$ cat src/rtl/spi_shift_engine.sv
// Master-mode SPI shift engine: frames one word with programmable clock mode, bit order,
// word length, baud rate and slave select, and returns the received word.
module spi_shift_engine #(
    parameter int unsigned DATA_WIDTH = 32,
    parameter int unsigned LEN_WIDTH  = $clog2(DATA_WIDTH),
    parameter int unsigned BR_WIDTH   = 8,
    parameter int unsigned NUM_SS     = 4
) (
    input  logic                      pclk,
    input  logic                      preset_n,
    input  logic                      start,
    input  logic                      abort,
    input  logic [DATA_WIDTH-1:0]     tx_data,
    input  logic                      cpol,
    input  logic                      cpha,
    input  logic                      dord,
    input  logic [LEN_WIDTH-1:0]      datalen,
    input  logic [BR_WIDTH-1:0]       spi_br,
    input  logic [$clog2(NUM_SS)-1:0] ss_sel,
    output logic                      busy,
    output logic                      done,
    output logic [DATA_WIDTH-1:0]     rx_data,
    output logic                      sclk,
    output logic                      mosi,
    input  logic                      miso,
    output logic [NUM_SS-1:0]         ss_n
);

    localparam int unsigned SS_WIDTH = $clog2(NUM_SS);
    // Toggle counter must reach 2*DATA_WIDTH.
    localparam int unsigned TW = LEN_WIDTH + 2;

    typedef enum logic [2:0] {StIdle, StLead, StShift, StTrail, StDone} state_e;

    state_e                  state_q, state_d;
    logic [BR_WIDTH-1:0]     cnt_q, cnt_d;
    logic [TW-1:0]           tog_q, tog_d;
    logic                    cpol_q, cpol_d, cpha_q, cpha_d, dord_q, dord_d;
    logic [LEN_WIDTH-1:0]    len_q, len_d;
    logic [BR_WIDTH-1:0]     br_q, br_d;
    logic [DATA_WIDTH-1:0]   tx_q, tx_d, rx_sh_q, rx_sh_d;
    logic                    busy_q, busy_d, done_q, done_d;
    logic [DATA_WIDTH-1:0]   rx_data_q, rx_data_d;
    logic                    sclk_q, sclk_d, mosi_q, mosi_d;
    logic [NUM_SS-1:0]       ss_n_q, ss_n_d;

    logic [LEN_WIDTH-1:0]    len_in;
    logic [NUM_SS-1:0]       ss_dec;
    logic [TW-1:0]           tog_nx, two_n, half, samp_j, shift_pos, samp_pos;
    logic                    lead_edge, sample_edge, shift_valid;

    if (DATA_WIDTH == (1 << LEN_WIDTH)) begin : g_len_full
        assign len_in = datalen;
    end else begin : g_len_clamp
        localparam logic [LEN_WIDTH-1:0] MAX_LEN = LEN_WIDTH'(DATA_WIDTH - 1);
        assign len_in = (datalen > MAX_LEN) ? MAX_LEN : datalen;
    end

    // Out-of-range selects simply match no line.
    always_comb begin
        ss_dec = '1;
        for (int unsigned i = 0; i < NUM_SS; i++) begin
            if (ss_sel == SS_WIDTH'(i)) ss_dec[i] = 1'b0;
        end
    end

    // Toggle t (1-based): odd = leading edge. Shift edges drive bit t/2, sample edges
    // capture bit (t-1)/2.
    assign tog_nx      = tog_q + 1'b1;
    assign two_n       = (TW'(len_q) + TW'(1)) << 1;
    assign half        = tog_nx >> 1;
    assign lead_edge   = tog_nx[0];
    assign sample_edge = lead_edge ^ cpha_q;
    assign samp_j      = lead_edge ? half : half - TW'(1);
    assign shift_pos   = dord_q ? half : TW'(len_q) - half;
    assign samp_pos    = dord_q ? samp_j : TW'(len_q) - samp_j;
    assign shift_valid = half <= TW'(len_q);

    always_comb begin
        state_d   = state_q;
        cnt_d     = cnt_q;
        tog_d     = tog_q;
        cpol_d    = cpol_q;
        cpha_d    = cpha_q;
        dord_d    = dord_q;
        len_d     = len_q;
        br_d      = br_q;
        tx_d      = tx_q;
        rx_sh_d   = rx_sh_q;
        busy_d    = busy_q;
        done_d    = 1'b0;
        rx_data_d = rx_data_q;
        sclk_d    = sclk_q;
        mosi_d    = mosi_q;
        ss_n_d    = ss_n_q;

        case (state_q)
            StIdle, StDone: begin
                if (start && !abort) begin
                    state_d = StLead;
                    cnt_d   = '0;
                    tog_d   = '0;
                    cpol_d  = cpol;
                    cpha_d  = cpha;
                    dord_d  = dord;
                    len_d   = len_in;
                    br_d    = spi_br;
                    tx_d    = tx_data;
                    rx_sh_d = '0;
                    busy_d  = 1'b1;
                    sclk_d  = cpol;
                    ss_n_d  = ss_dec;
                    if (!cpha) mosi_d = tx_data[dord ? '0 : len_in];
                end else begin
                    state_d = StIdle;
                    busy_d  = 1'b0;
                    ss_n_d  = '1;
                end
            end
            StLead, StShift, StTrail: begin
                if (abort) begin
                    state_d = StIdle;
                    busy_d  = 1'b0;
                    sclk_d  = cpol_q;
                    ss_n_d  = '1;
                end else if (cnt_q != br_q) begin
                    cnt_d = cnt_q + 1'b1;
                end else begin
                    cnt_d = '0;
                    if (state_q == StTrail) begin
                        state_d   = StDone;
                        done_d    = 1'b1;
                        busy_d    = 1'b0;
                        ss_n_d    = '1;
                        rx_data_d = rx_sh_q;
                    end else begin
                        tog_d   = tog_nx;
                        sclk_d  = ~sclk_q;
                        state_d = (tog_nx == two_n) ? StTrail : StShift;
                        if (sample_edge) begin
                            rx_sh_d[samp_pos[LEN_WIDTH-1:0]] = miso;
                        end else if (shift_valid) begin
                            mosi_d = tx_q[shift_pos[LEN_WIDTH-1:0]];
                        end
                    end
                end
            end
            default: state_d = StIdle;
        endcase
    end

    always_ff @(posedge pclk or negedge preset_n) begin
        if (!preset_n) begin
            state_q   <= StIdle;
            cnt_q     <= '0;
            tog_q     <= '0;
            cpol_q    <= 1'b0;
            cpha_q    <= 1'b0;
            dord_q    <= 1'b0;
            len_q     <= '0;
            br_q      <= '0;
            tx_q      <= '0;
            rx_sh_q   <= '0;
            busy_q    <= 1'b0;
            done_q    <= 1'b0;
            rx_data_q <= '0;
            sclk_q    <= 1'b0;
            mosi_q    <= 1'b0;
            ss_n_q    <= '1;
        end else begin
            state_q   <= state_d;
            cnt_q     <= cnt_d;
            tog_q     <= tog_d;
            cpol_q    <= cpol_d;
            cpha_q    <= cpha_d;
            dord_q    <= dord_d;
            len_q     <= len_d;
            br_q      <= br_d;
            tx_q      <= tx_d;
            rx_sh_q   <= rx_sh_d;
            busy_q    <= busy_d;
            done_q    <= done_d;
            rx_data_q <= rx_data_d;
            sclk_q    <= sclk_d;
            mosi_q    <= mosi_d;
            ss_n_q    <= ss_n_d;
        end
    end

    assign busy    = busy_q;
    assign done    = done_q;
    assign rx_data = rx_data_q;
    assign sclk    = sclk_q;
    assign mosi    = mosi_q;
    assign ss_n    = ss_n_q;

endmodule

$ cat config.mk
export PLATFORM = ihp-sg13g2
export DESIGN_NAME = spi_shift_engine
export DESIGN_NICKNAME = d
export VERILOG_FILES = /design/src/rtl/spi_shift_engine.sv
export SDC_FILE = /design/constraint.sdc
export NUM_CORES = 1
export LEC_CHECK = 0
export BUFFER_PORTS_ARGS = -buffer_cell sg13g2_buf_1
export CELL_PAD_IN_SITES_DETAIL_PLACEMENT = 0
export CELL_PAD_IN_SITES_GLOBAL_PLACEMENT = 1
export CORE_MARGIN = 22
export CORE_UTILIZATION = 35
export DETAILED_ROUTE_END_ITERATION = 8
export PLACE_DENSITY = 0.65
export SKIP_CTS_REPAIR_TIMING = 1
export SLEW_MARGIN = 10
export SYNTH_ARGS = -nofsm -noshare
export SYNTH_HDL_FRONTEND = slang
export SYNTH_SLANG_ARGS = --single-unit
$ cat constraint.sdc
create_clock -name pclk -period 1.9 [get_ports pclk]
set_clock_uncertainty 0.05 [all_clocks]
set_input_delay 0.285 -clock pclk [delete_from_list [all_inputs] [get_ports pclk]]
set_output_delay 0.285 -clock pclk [all_outputs]
set_load 0.01 [all_outputs]
==> results of run 1 <==
[flip-flops by register name (all words and copies together) (netlist names)]
signal / cells
br_q: 8
busy: 1
cnt_q: 8
cpha_q: 1
cpol_q: 1
done: 1
dord_q: 1
len_q: 5
mosi: 1
rx_data: 32
rx_sh_q: 32
sclk: 1
ss_n: 4
state_q: 3
tog_q: 7
tx_q: 32
[where the power goes]
part / switching (uW) / internal (uW) / total, uW
Clock: 1040 / 2510 / 3560
Combinational: 727 / 656 / 1380
Sequential: 166 / 4460 / 4620
Total: 1940 / 7620 / 9560
[placed cells by master (no fill, tap or decap), types with 3 or more instances in the layout]
| cell | instances |
|---|---|
| dfrbpq_2 | 3 |
| and2_1 | 10 |
| a21oi_2 | 5 |
| xor2_1 | 9 |
| buf_8 | 43 |
| mux2_1 | 55 |
| nand3_1 | 22 |
| buf_1 | 194 |
| nor3_1 | 14 |
| dfrbpq_1 | 135 |
| o21ai_1 | 104 |
| nor4_1 | 4 |
| nor2_1 | 42 |
| a21oi_1 | 40 |
| nand2_2 | 6 |
| buf_16 | 16 |
| buf_2 | 15 |
| nand4_1 | 7 |
| nand2_1 | 107 |
| nor2b_1 | 9 |
| xnor2_1 | 13 |
| a22oi_1 | 31 |
| nor2b_2 | 3 |
| nand2b_1 | 13 |
| a21o_1 | 27 |
| inv_1 | 64 |
| nor2_2 | 15 |
| a221oi_1 | 4 |
| mux4_1 | 14 |
| or2_1 | 6 |
[worst paths after layout]
path	startpoint	end	slack, ns	depth (start not counted)
max	tog_q[0]	mosi	0.08	12
min	tx_data[22]	tx_q[22]	0.04	3
max reg2reg	tog_q[0]	mosi	0.08	12
min reg2reg	tx_q[16]	tx_q[16]	0.23	2
max in group asynchronous	preset_n	tog_q[2]	0.97	3
min in group asynchronous	preset_n	ss_n[2]	0.39	2
[layer usage]
metal   track usage, %  share of wire [%]  vias up  wire, um
Metal1               -                  -     3389         -
Metal2            14.8                 50     2774     14100
Metal3            10.8                 47      123     13200
Metal4          0.0222                2.8        0       780
Metal5               0                  0        -         0
[logic make-up after synthesis]
| group | after synthesis | share of synthesized area (%) |
|---|---|---|
| buf+inv | 124 | 7.58 |
| mux | 69 | 10.9 |
| simple gates | 266 | 15.9 |
| xor+xnor | 22 | 2.28 |
| flops | 138 | 48.2 |
| compound gates | 211 | 15.1 |
[final cells by class]
class                      instances  area, sq um  area share [%]
clock buffer                      49         1500            9.01
inverter                          57          327            1.96
sequential                       138         6770            40.5
timing repair buffer             221         1810            10.8
clock inverter                    10         54.4           0.326
multi-input combinational        568         6230            37.3
[worst max-delay path, delay by kind of cell, from the launching register on]
kind	cells	cell delay (ns)
AOI/OAI and AO/OA	4	0.39
xor gates and xnor gates	1	0.12
buffers and inverters	2	0.23
DFF	1	0.20
muxes	4	0.64
and+or+nand+nor	1	0.09
[stage by stage]
stage | hold slack [ns] | utilization [%] | total power, uW | worst slack [ns] | area, sq um
CTS | 0.00594 | 42.0 | 9590 | 0.00253 | 16500
global placement | 0.225 | 38.0 | 6000 | 0.0487 | 14900
detailed placement | 0.228 | 38.0 | 6020 | -0.00967 | 14900
global route | 0.00341 | 42.5 | 9930 | -0.0198 | 16700
floorplan | 0.210 | - | 5630 | 0.143 | 14000
finish | 0.0381 | 42.5 | 9560 | 0.0776 | 16700
==> metrics.yaml, run 1 <==
yosys:
  synth_most_common_cell: "dfrbpq_1"
  synth_seq_cells: 138
  ys_warn_count: 1
  synthCells: 830
  yosysTopAreaCell: "dfrbpq_1"
  synth.area.top_cells: "dfrbpq_1 48%, mux2_1 7.1%, o21ai_1 6.7%, nand2_1 5.7%, mux4_1 3.8%"
  syn_area_sq_um: 14000
  synth_common_cells: "138 x dfrbpq_1, 111 x nand2_1, 104 x o21ai_1"
  synth_ff_type: "dfrbpq_1"
  seq_area_frac_synth_pct: 48.2
  syn_area_per_cell_sq_um: 16.9
  yosysUniqueCellTypes: 37
  synth.top_cell.area_share_pct: 48.2
  syn_nets: 885
run_status:
  outcome: "finished with violations"
  violations: "fanout limit"
final_layout:
  diodes: 0
  syn_to_final_growth_pct: 19.0
  stdcell_count: 1043
  finalNetCount: 1090
  drive_gt1_share_pct: 11.2
  nFillCells: 2425
setup_path:
  crit_top_cell: "mux2_1"
  cp.required_ns: 2.10
  crit_fanout: 4
  crit_path_cell_trace: "nor2_2 -> a21oi_2 -> o21ai_1 -> buf_1 -> mux2_1 -> o21ai_1 -> xnor2_1 -> buf_2 -> mux2_1 -> mux4_1 -> a22oi_1 -> mux2_1"
  max_stage_delay_ns: 0.20
  slowest_stage: "dfrbpq_1"
  end_kind: "register"
  cp-start-kind: "register"
  critical_path_class: "register to register"
  arrival_ns: 2.02
route:
  wire_per_inst_um: 26.9
  vias: 6286
  avgViaCountPerCell: 6.03
  drc: 0
  drt-initial-drc-count: 318
  wl_um: 28000
  drtPass1Iterations: 4
  ant_nets: 0
timing:
  drv_fanout: 1
  final_hold_viol_count: 0
  fmax_mhz: 549
  min_period_ns: 1.82
  min_period_over_period_pct: 95.9
  max_slew_margin_pct: 87.7
  setup_tns_ns: 0
  final-setup-viol-count: 0
  tightest_slew_ns: 0.309
  slew_viol_final: 0
floorplanning:
  dieArea_sq_um: 59600
  tapCellCount: 0
  die_w_um: 244
  die_h_um: 244
  core_area_sq_um: 39200
  fp-row-count: 52
  io_pins: 95
  initial_utilization_pct: 35.7
global_route:
  grt_max_degree: 17
  antenna_found_initial: 0
  grt_pass1_vias: 6598
  grtUsageTotal_pct: 6.31
  grt_pass1_wl_um: 43300
  gr-total-overflow: 0
placed_design:
  place_congestion: 0.531
  port_buffers: 94
  dp_hpwl_um: 22000
  dp.cells: 975
power:
  power.leakage_uw: 1.50
  vdd_drop_max_mv: 10.7
  power_density_nw_per_um2: 573
clocking:
  tritoncts: "built"
  clock_path_buffers: 3
  cts_made_buffers: 49
  cts.sinks: 138
  htreeDepth: 5
  cts.clk_slew.worst_paths_ns: 0.03
  clk_latency_ns: 0.37
  cts-root-buf: "buf_8"
min_path:
  hold_path.class: "input port to register"
flow_run:
  maxCapViolations: 0
Power figures use the tool's default switching activity.
==> run 2, diff against run 1 <==
--- a/config.mk
+++ b/config.mk
@@ -9,9 +9,9 @@
 export CELL_PAD_IN_SITES_DETAIL_PLACEMENT = 0
 export CELL_PAD_IN_SITES_GLOBAL_PLACEMENT = 1
 export CORE_MARGIN = 22
-export CORE_UTILIZATION = 35
+export CORE_UTILIZATION = 48
 export DETAILED_ROUTE_END_ITERATION = 8
-export PLACE_DENSITY = 0.65
+export PLACE_DENSITY = 0.85
 export SKIP_CTS_REPAIR_TIMING = 1
 export SLEW_MARGIN = 10
 export SYNTH_ARGS = -nofsm -noshare
==> run 2 against run 1 <==
- the run still ends with fanout limit unresolved
- via count increased by 1.8%
- global-route usage rose by 1.7 points
- largest power group unchanged
- clock power is essentially flat
- first-iteration DRC count up 9.4%
==> metrics.yaml, run 2 (synthesis results as in run 1) <==
floorplanning:
  dieArea_sq_um: 46200  # -23%
  io_pins: 95  # unchanged
  fp-row-count: 45  # -13%
  initial_utilization_pct: 48.4  # +13 points
  die_h_um: 215  # -12%
  die_w_um: 215  # -12%
  tapCellCount: 0  # unchanged
  core_area_sq_um: 29000  # -26%
power:
  vdd_drop_max_mv: 13.8  # +28%
  power_density_nw_per_um2: 575  # +0.28%
  p_total_uw: 9520  # -0.42%
  power.leakage_uw: 0.878  # -42%
clocking:
  cts.sinks: 138  # unchanged
  cts-root-buf: "buf_8"
  cts.clk_slew.worst_paths_ns: 0.03  # about the same
  clock_path_buffers: 3  # unchanged
  clk_latency_ns: 0.37  # about the same
  cts_made_buffers: 49  # unchanged
  tritoncts: "built"
  htreeDepth: 5  # unchanged
setup_path:
  r2r_cells: 12  # unchanged
  crit_end: "mosi"
  arrival_ns: 2.02  # about the same
  cp-start-kind: "register"
  regToRegSetupSlack_ns: 0.08  # about the same
  critical_path_class: "register to register"
  cp-startpoint: "tog_q[1]"
  crit_fanout: 5  # +1
  timing.rr.end: "mosi"
  end_kind: "register"
  worstReg2RegStart: "tog_q[1]"
  cp.required_ns: 2.10  # about the same
run_status:
  outcome: "finished with violations"
  violations: "fanout limit"
timing:
  slew_viol_final: 0  # unchanged
  whs_ns: 0.0345  # -0.00367 ns
  final-setup-viol-count: 0  # unchanged
  fmax_mhz: 550  # +0.14%
  rsz0062_at_grt: "true"
  max_slew_margin_pct: 87.2  # -0.51 points
  tightest_slew_ns: 0.321  # +0.0127 ns
  final_hold_viol_count: 0  # unchanged
  drv_fanout: 1  # unchanged
  min_period_ns: 1.82  # -0.00255 ns
  setup_tns_ns: 0  # unchanged
  min_period_over_period_pct: 95.8  # -0.13 points
global_route:
  gr-total-overflow: 0  # unchanged
  grtUsageTotal_pct: 8.03  # +1.7 points
  grt_pass1_wl_um: 42300  # -2.4%
  grt_max_degree: 17  # unchanged
  grt_pass1_vias: 6466  # -2.0%
  antenna_found_initial: 0  # unchanged
route:
  wire_per_inst_um: 26.2  # -2.6%
  avgViaCountPerCell: 6.20  # +2.8%
  drtPass1Iterations: 4  # unchanged
  drc: 0  # unchanged
  wl_um: 27000  # -3.5%
  ant_nets: 0  # unchanged
  drt-initial-drc-count: 348  # +9.4%
  vias: 6402  # +1.8%
placed_design:
  place_area_sq_um: 14800  # -0.62%
  port_buffers: 94  # unchanged
  place_congestion: 0.549  # +3.4%
  dp_hpwl_um: 20700  # -5.7%
final_layout:
  syn_to_final_growth_pct: 18.1
  layout_common_cells: "181 x buf_1, 134 x dfrbpq_1, 109 x nand2_1, 104 x o21ai_1, 64 x inv_1"
  fin_util_pct: 57.2  # +15 points
  finalInstanceArea_sq_um: 16600  # -0.71%
  diodes: 0  # unchanged
  final_common_cell: "buf_1"
  finalNetCount: 1080  # -0.92%
  drive_gt1_share_pct: 11.5  # +0.30 points
min_path:
  hold_path.class: "input port to register"
flow_run:
  maxCapViolations: 0  # unchanged
-- run 2: changes by cell type in the layout (fill, tap and decap cells not counted) --
cell / change
buf_4: +2
nand2_1: +2
nand2_2: -2
nor2b_1: -1
buf_2: +5
buf_1: -13
dfrbpq_2: +1
and2_2: -1
dfrbpq_1: -1
nor2b_2: +1
buf_8: -4
and2_1: +1
-- run 2: final cells by class --
class	count	area, sq um
Fill cell	1558	12400
Multi-Input combinational cell	568	6220
Clock buffer	49	1500
Sequential cell	138	6770
Timing Repair Buffer	211	1690
Clock inverter	10	54.4
Inverter	57	327
-- run 2: metrics by stage --
step / setup WS [ns] / std cells
floorplan: 0.143 / 830
global placement: 0.101 / 966
detailed placement: 0.0539 / 966
CTS: 0.0384 / 1025
global route: -0.0327 / 1033
finish: 0.0802 / 1033
-- run 2: worst max-delay path, cell delays in order, from the launching register on --
cell and delay [ns]:
dfrbpq_2 0.21, nor2_2 0.09, a21oi_2 0.05, o21ai_1 0.12
buf_1 0.10, mux2_1 0.16, o21ai_1 0.11, xnor2_1 0.12
buf_2 0.13, mux2_1 0.17, mux4_1 0.19, a22oi_1 0.09
mux2_1 0.11
-- run 2: routing by layer --
metal,vias to the layer above,part of all wire (%),track usage [%],wire (um)
Metal2,2895,53,20.4,14200
Metal3,141,44,12.5,12000
Metal1,3364,-,-,-
Metal5,-,0.026,0,7
Metal4,2,3.1,0.0882,835
-- run 2: worst min-delay path by stage --
stage / cells after the start / slack [ns] / to / startpoint
final: 3 / 0.03 / tx_q[17] / tx_data[17]
after global routing: 3 / 0.02 / tx_q[31] / tx_data[31]
after CTS: 3 / 0.01 / tx_q[17] / tx_data[17]
after detailed placement: 2 / 0.22 / ss_n[3] / ss_n[3]
after global placement: 2 / 0.23 / tx_q[0] / tx_q[0]
after floorplan: 2 / 0.21 / ss_n[3] / ss_n[3]
-- run 2: report_power, final --
part           internal (uW)  switching [uW]  total [uW]
clock network           2510            1060        3570
registers               4460             174        4630
logic                    627             696        1320
total                   7590            1930        9520
==> run 3, diff against run 2 <==
--- a/config.mk
+++ b/config.mk
@@ -9,9 +9,9 @@
 export CELL_PAD_IN_SITES_DETAIL_PLACEMENT = 0
 export CELL_PAD_IN_SITES_GLOBAL_PLACEMENT = 1
 export CORE_MARGIN = 22
-export CORE_UTILIZATION = 48
+export CORE_UTILIZATION = 34
 export DETAILED_ROUTE_END_ITERATION = 8
-export PLACE_DENSITY = 0.85
+export PLACE_DENSITY = 0.64
 export SKIP_CTS_REPAIR_TIMING = 1
 export SLEW_MARGIN = 10
 export SYNTH_ARGS = -nofsm -noshare
==> run 3 against run 2 <==
- the flow still finishes with violations (fanout limit)
- first-iteration DRC count decreased by 25%
- sequential power about the same
- critical path depth decreased by 2
- total power increased by 0.70%
- global-route usage decreased by 1.9 points
- cell count increased by 2.3%
- clock-buffer cell count unchanged
- clock power about the same
- flip-flop and latch count unchanged
- highest routed layer is now Metal4
==> metrics.yaml, run 3 (synthesis results as in run 1) <==
run_status:
  outcome: "finished with violations"
  violations: "fanout limit"
route:
  drtPass1Iterations: 5  # +1
  vias: 6297  # -1.6%
  wire_per_inst_um: 26.6  # +1.7%
  drc: 0  # unchanged
  ant_nets: 0  # unchanged
  avgViaCountPerCell: 5.96  # -3.9%
  wl_um: 28100  # +4.1%
  drt-initial-drc-count: 260  # -25%
min_path:
  hold_path.class: "input port to register"
setup_path:
  slowest_stage: "xnor2_1"
  max_stage_delay_ns: 0.25  # +0.04 ns
  cp-start-kind: "register"
  cp.required_ns: 2.10  # about the same
  critical_path_class: "register to register"
  arrival_ns: 2.02  # about the same
  crit_fanout: 4  # -1
  end_kind: "register"
  worst-path-buf-inv: 0  # -2
  crit_end: "mosi"
  regToRegSetupSlack_ns: 0.07  # about the same
  r2r_cells: 10  # -2
  cp_top_family: "multiplexers"
  crit_top_cell: "mux2_1"
  timing.rr.end: "mosi"
  crit_path_cell_trace: "nor2_2 -> a21oi_2 -> o21ai_1 -> mux2_1 -> o21ai_1 -> xnor2_1 -> mux2_1 -> mux4_1 -> a22oi_1 -> mux2_1"
  cp-startpoint: "tog_q[0]"
  worstReg2RegStart: "tog_q[0]"
  cp.depth: 10  # -2
floorplanning:
  initial_utilization_pct: 34.6  # -14 points
  tapCellCount: 0  # unchanged
  core_area_sq_um: 40600  # +40%
  die_w_um: 247  # +15%
  dieArea_sq_um: 61100  # +32%
  fp-row-count: 53  # +18%
  die_h_um: 247  # +15%
  io_pins: 95  # unchanged
global_route:
  antenna_found_initial: 0  # unchanged
  grtUsageTotal_pct: 6.12  # -1.9 points
  grt_pass1_wl_um: 43700  # +3.4%
  gr-total-overflow: 0  # unchanged
  grt_max_degree: 17  # unchanged
  grt_pass1_vias: 6631  # +2.6%
final_layout:
  finalNetCount: 1104  # +2.2%
  syn_to_final_growth_pct: 20.3
  final_common_cell: "buf_1"
  layout_common_cells: "209 x buf_1, 135 x dfrbpq_1, 108 x nand2_1, 104 x o21ai_1, 64 x inv_1"
  finalInstanceArea_sq_um: 16900  # +1.8%
  drive_gt1_share_pct: 11.7  # +0.21 points
  diodes: 0  # unchanged
power:
  power.switching_uw: 1940  # +0.90%
  pwr-share-seq_pct: 48.2  # -0.4 points
  p_total_uw: 9590  # +0.70%
  internal_power_uw: 7640  # +0.64%
  vdd_drop_max_mv: 23.9  # +74%
  clkPwrFrac_pct: 37.2  # -0.3 points
  power_density_nw_per_um2: 568  # -1.1%
  power.leakage_uw: 1.58  # +80%
  pwr-share-comb_pct: 14.6  # +0.7 points
  switching_share_pct: 20.3  # +0.041 points
timing:
  fmax_mhz: 548  # -0.34%
  drv_fanout: 1  # unchanged
  slew_viol_final: 0  # unchanged
  final_hold_viol_count: 0  # unchanged
  max_slew_margin_pct: 86.4  # -0.82 points
  min_period_over_period_pct: 96.1  # +0.33 points
  final-setup-viol-count: 0  # unchanged
  min_period_ns: 1.83  # +0.00625 ns
  rsz0062_at_grt: "true"
  tightest_slew_ns: 0.342  # +0.0205 ns
clocking:
  htreeDepth: 5  # unchanged
  cts-root-buf: "buf_8"
  clk_latency_ns: 0.37  # about the same
  cts_made_buffers: 49  # unchanged
  cts.sinks: 138  # unchanged
  clock_path_buffers: 3  # unchanged
  tritoncts: "built"
  cts.clk_slew.worst_paths_ns: 0.03  # about the same
placed_design:
  dp_hpwl_um: 21800  # +5.2%
  place_area_sq_um: 15000  # +0.80%
  place_congestion: 0.537  # -2.2%
  port_buffers: 94  # unchanged
flow_run:
  maxCapViolations: 0  # unchanged
run 3: cell type report:
| cell class | instances | area [sq um] |
|---|---|---|
| multi-input cells | 568 | 6270 |
| flip-flops and latches | 138 | 6770 |
| repair buffers | 235 | 1950 |
| inverters | 57 | 327 |
| fillers | 2487 | 23700 |
| clock inverters | 10 | 54.4 |
| clock buffers | 49 | 1500 |
run 3: how the worst min path moves through the flow:
stage	start	end	slack [ns]	cells after the start
floorplan	ss_n[3]	ss_n[3]	0.21	2
global placement	tx_q[23]	tx_q[23]	0.22	2
detailed placement	tx_q[23]	tx_q[23]	0.23	2
CTS	tx_data[22]	tx_q[22]	0.008	3
global route	tx_data[17]	tx_q[17]	0.005	3
finish	tx_data[6]	tx_q[6]	0.04	3
run 3: power by group through the flow:
stage | Sequential, uW | Combinational, uW | Clock, uW
6_report | 4620 | 1400 | 3560
5_1_grt | 4660 | 1540 | 3750
4_1_cts | 4630 | 1350 | 3610
3_5_place_dp | 4660 | 1340 | 0
3_3_place_gp | 4650 | 1350 | 0
2_1_floorplan | 4590 | 1040 | 0
run 3: tightest hold or removal path: stages:
cell     delay (ns)
buf_1          0.06
nand2_1        0.04
o21ai_1        0.04
run 3: routing by layer:
metal   track usage (%)  vias up  routed length (um)
Metal1                -     3422                   -
Metal2             14.7     2820               14600
Metal3             10.3       55               13100
Metal4                0        0                 421
Metal5                0        -                   0
run 3: per-stage QoR:
stage	instances	setup TNS (ns)	util, %	worst slack [ns]	hold slack [ns]
global placement	978	0	36.9	0.0132	0.221
CTS	1037	-0.0223	40.7	-0.0223	0.00837
global route	1057	-0.205	41.6	-0.0500	0.00503
floorplan	830	0	-	0.143	0.210
detailed placement	978	-0.000349	36.9	-0.000349	0.227
finish	1057	0	41.6	0.0739	0.0418
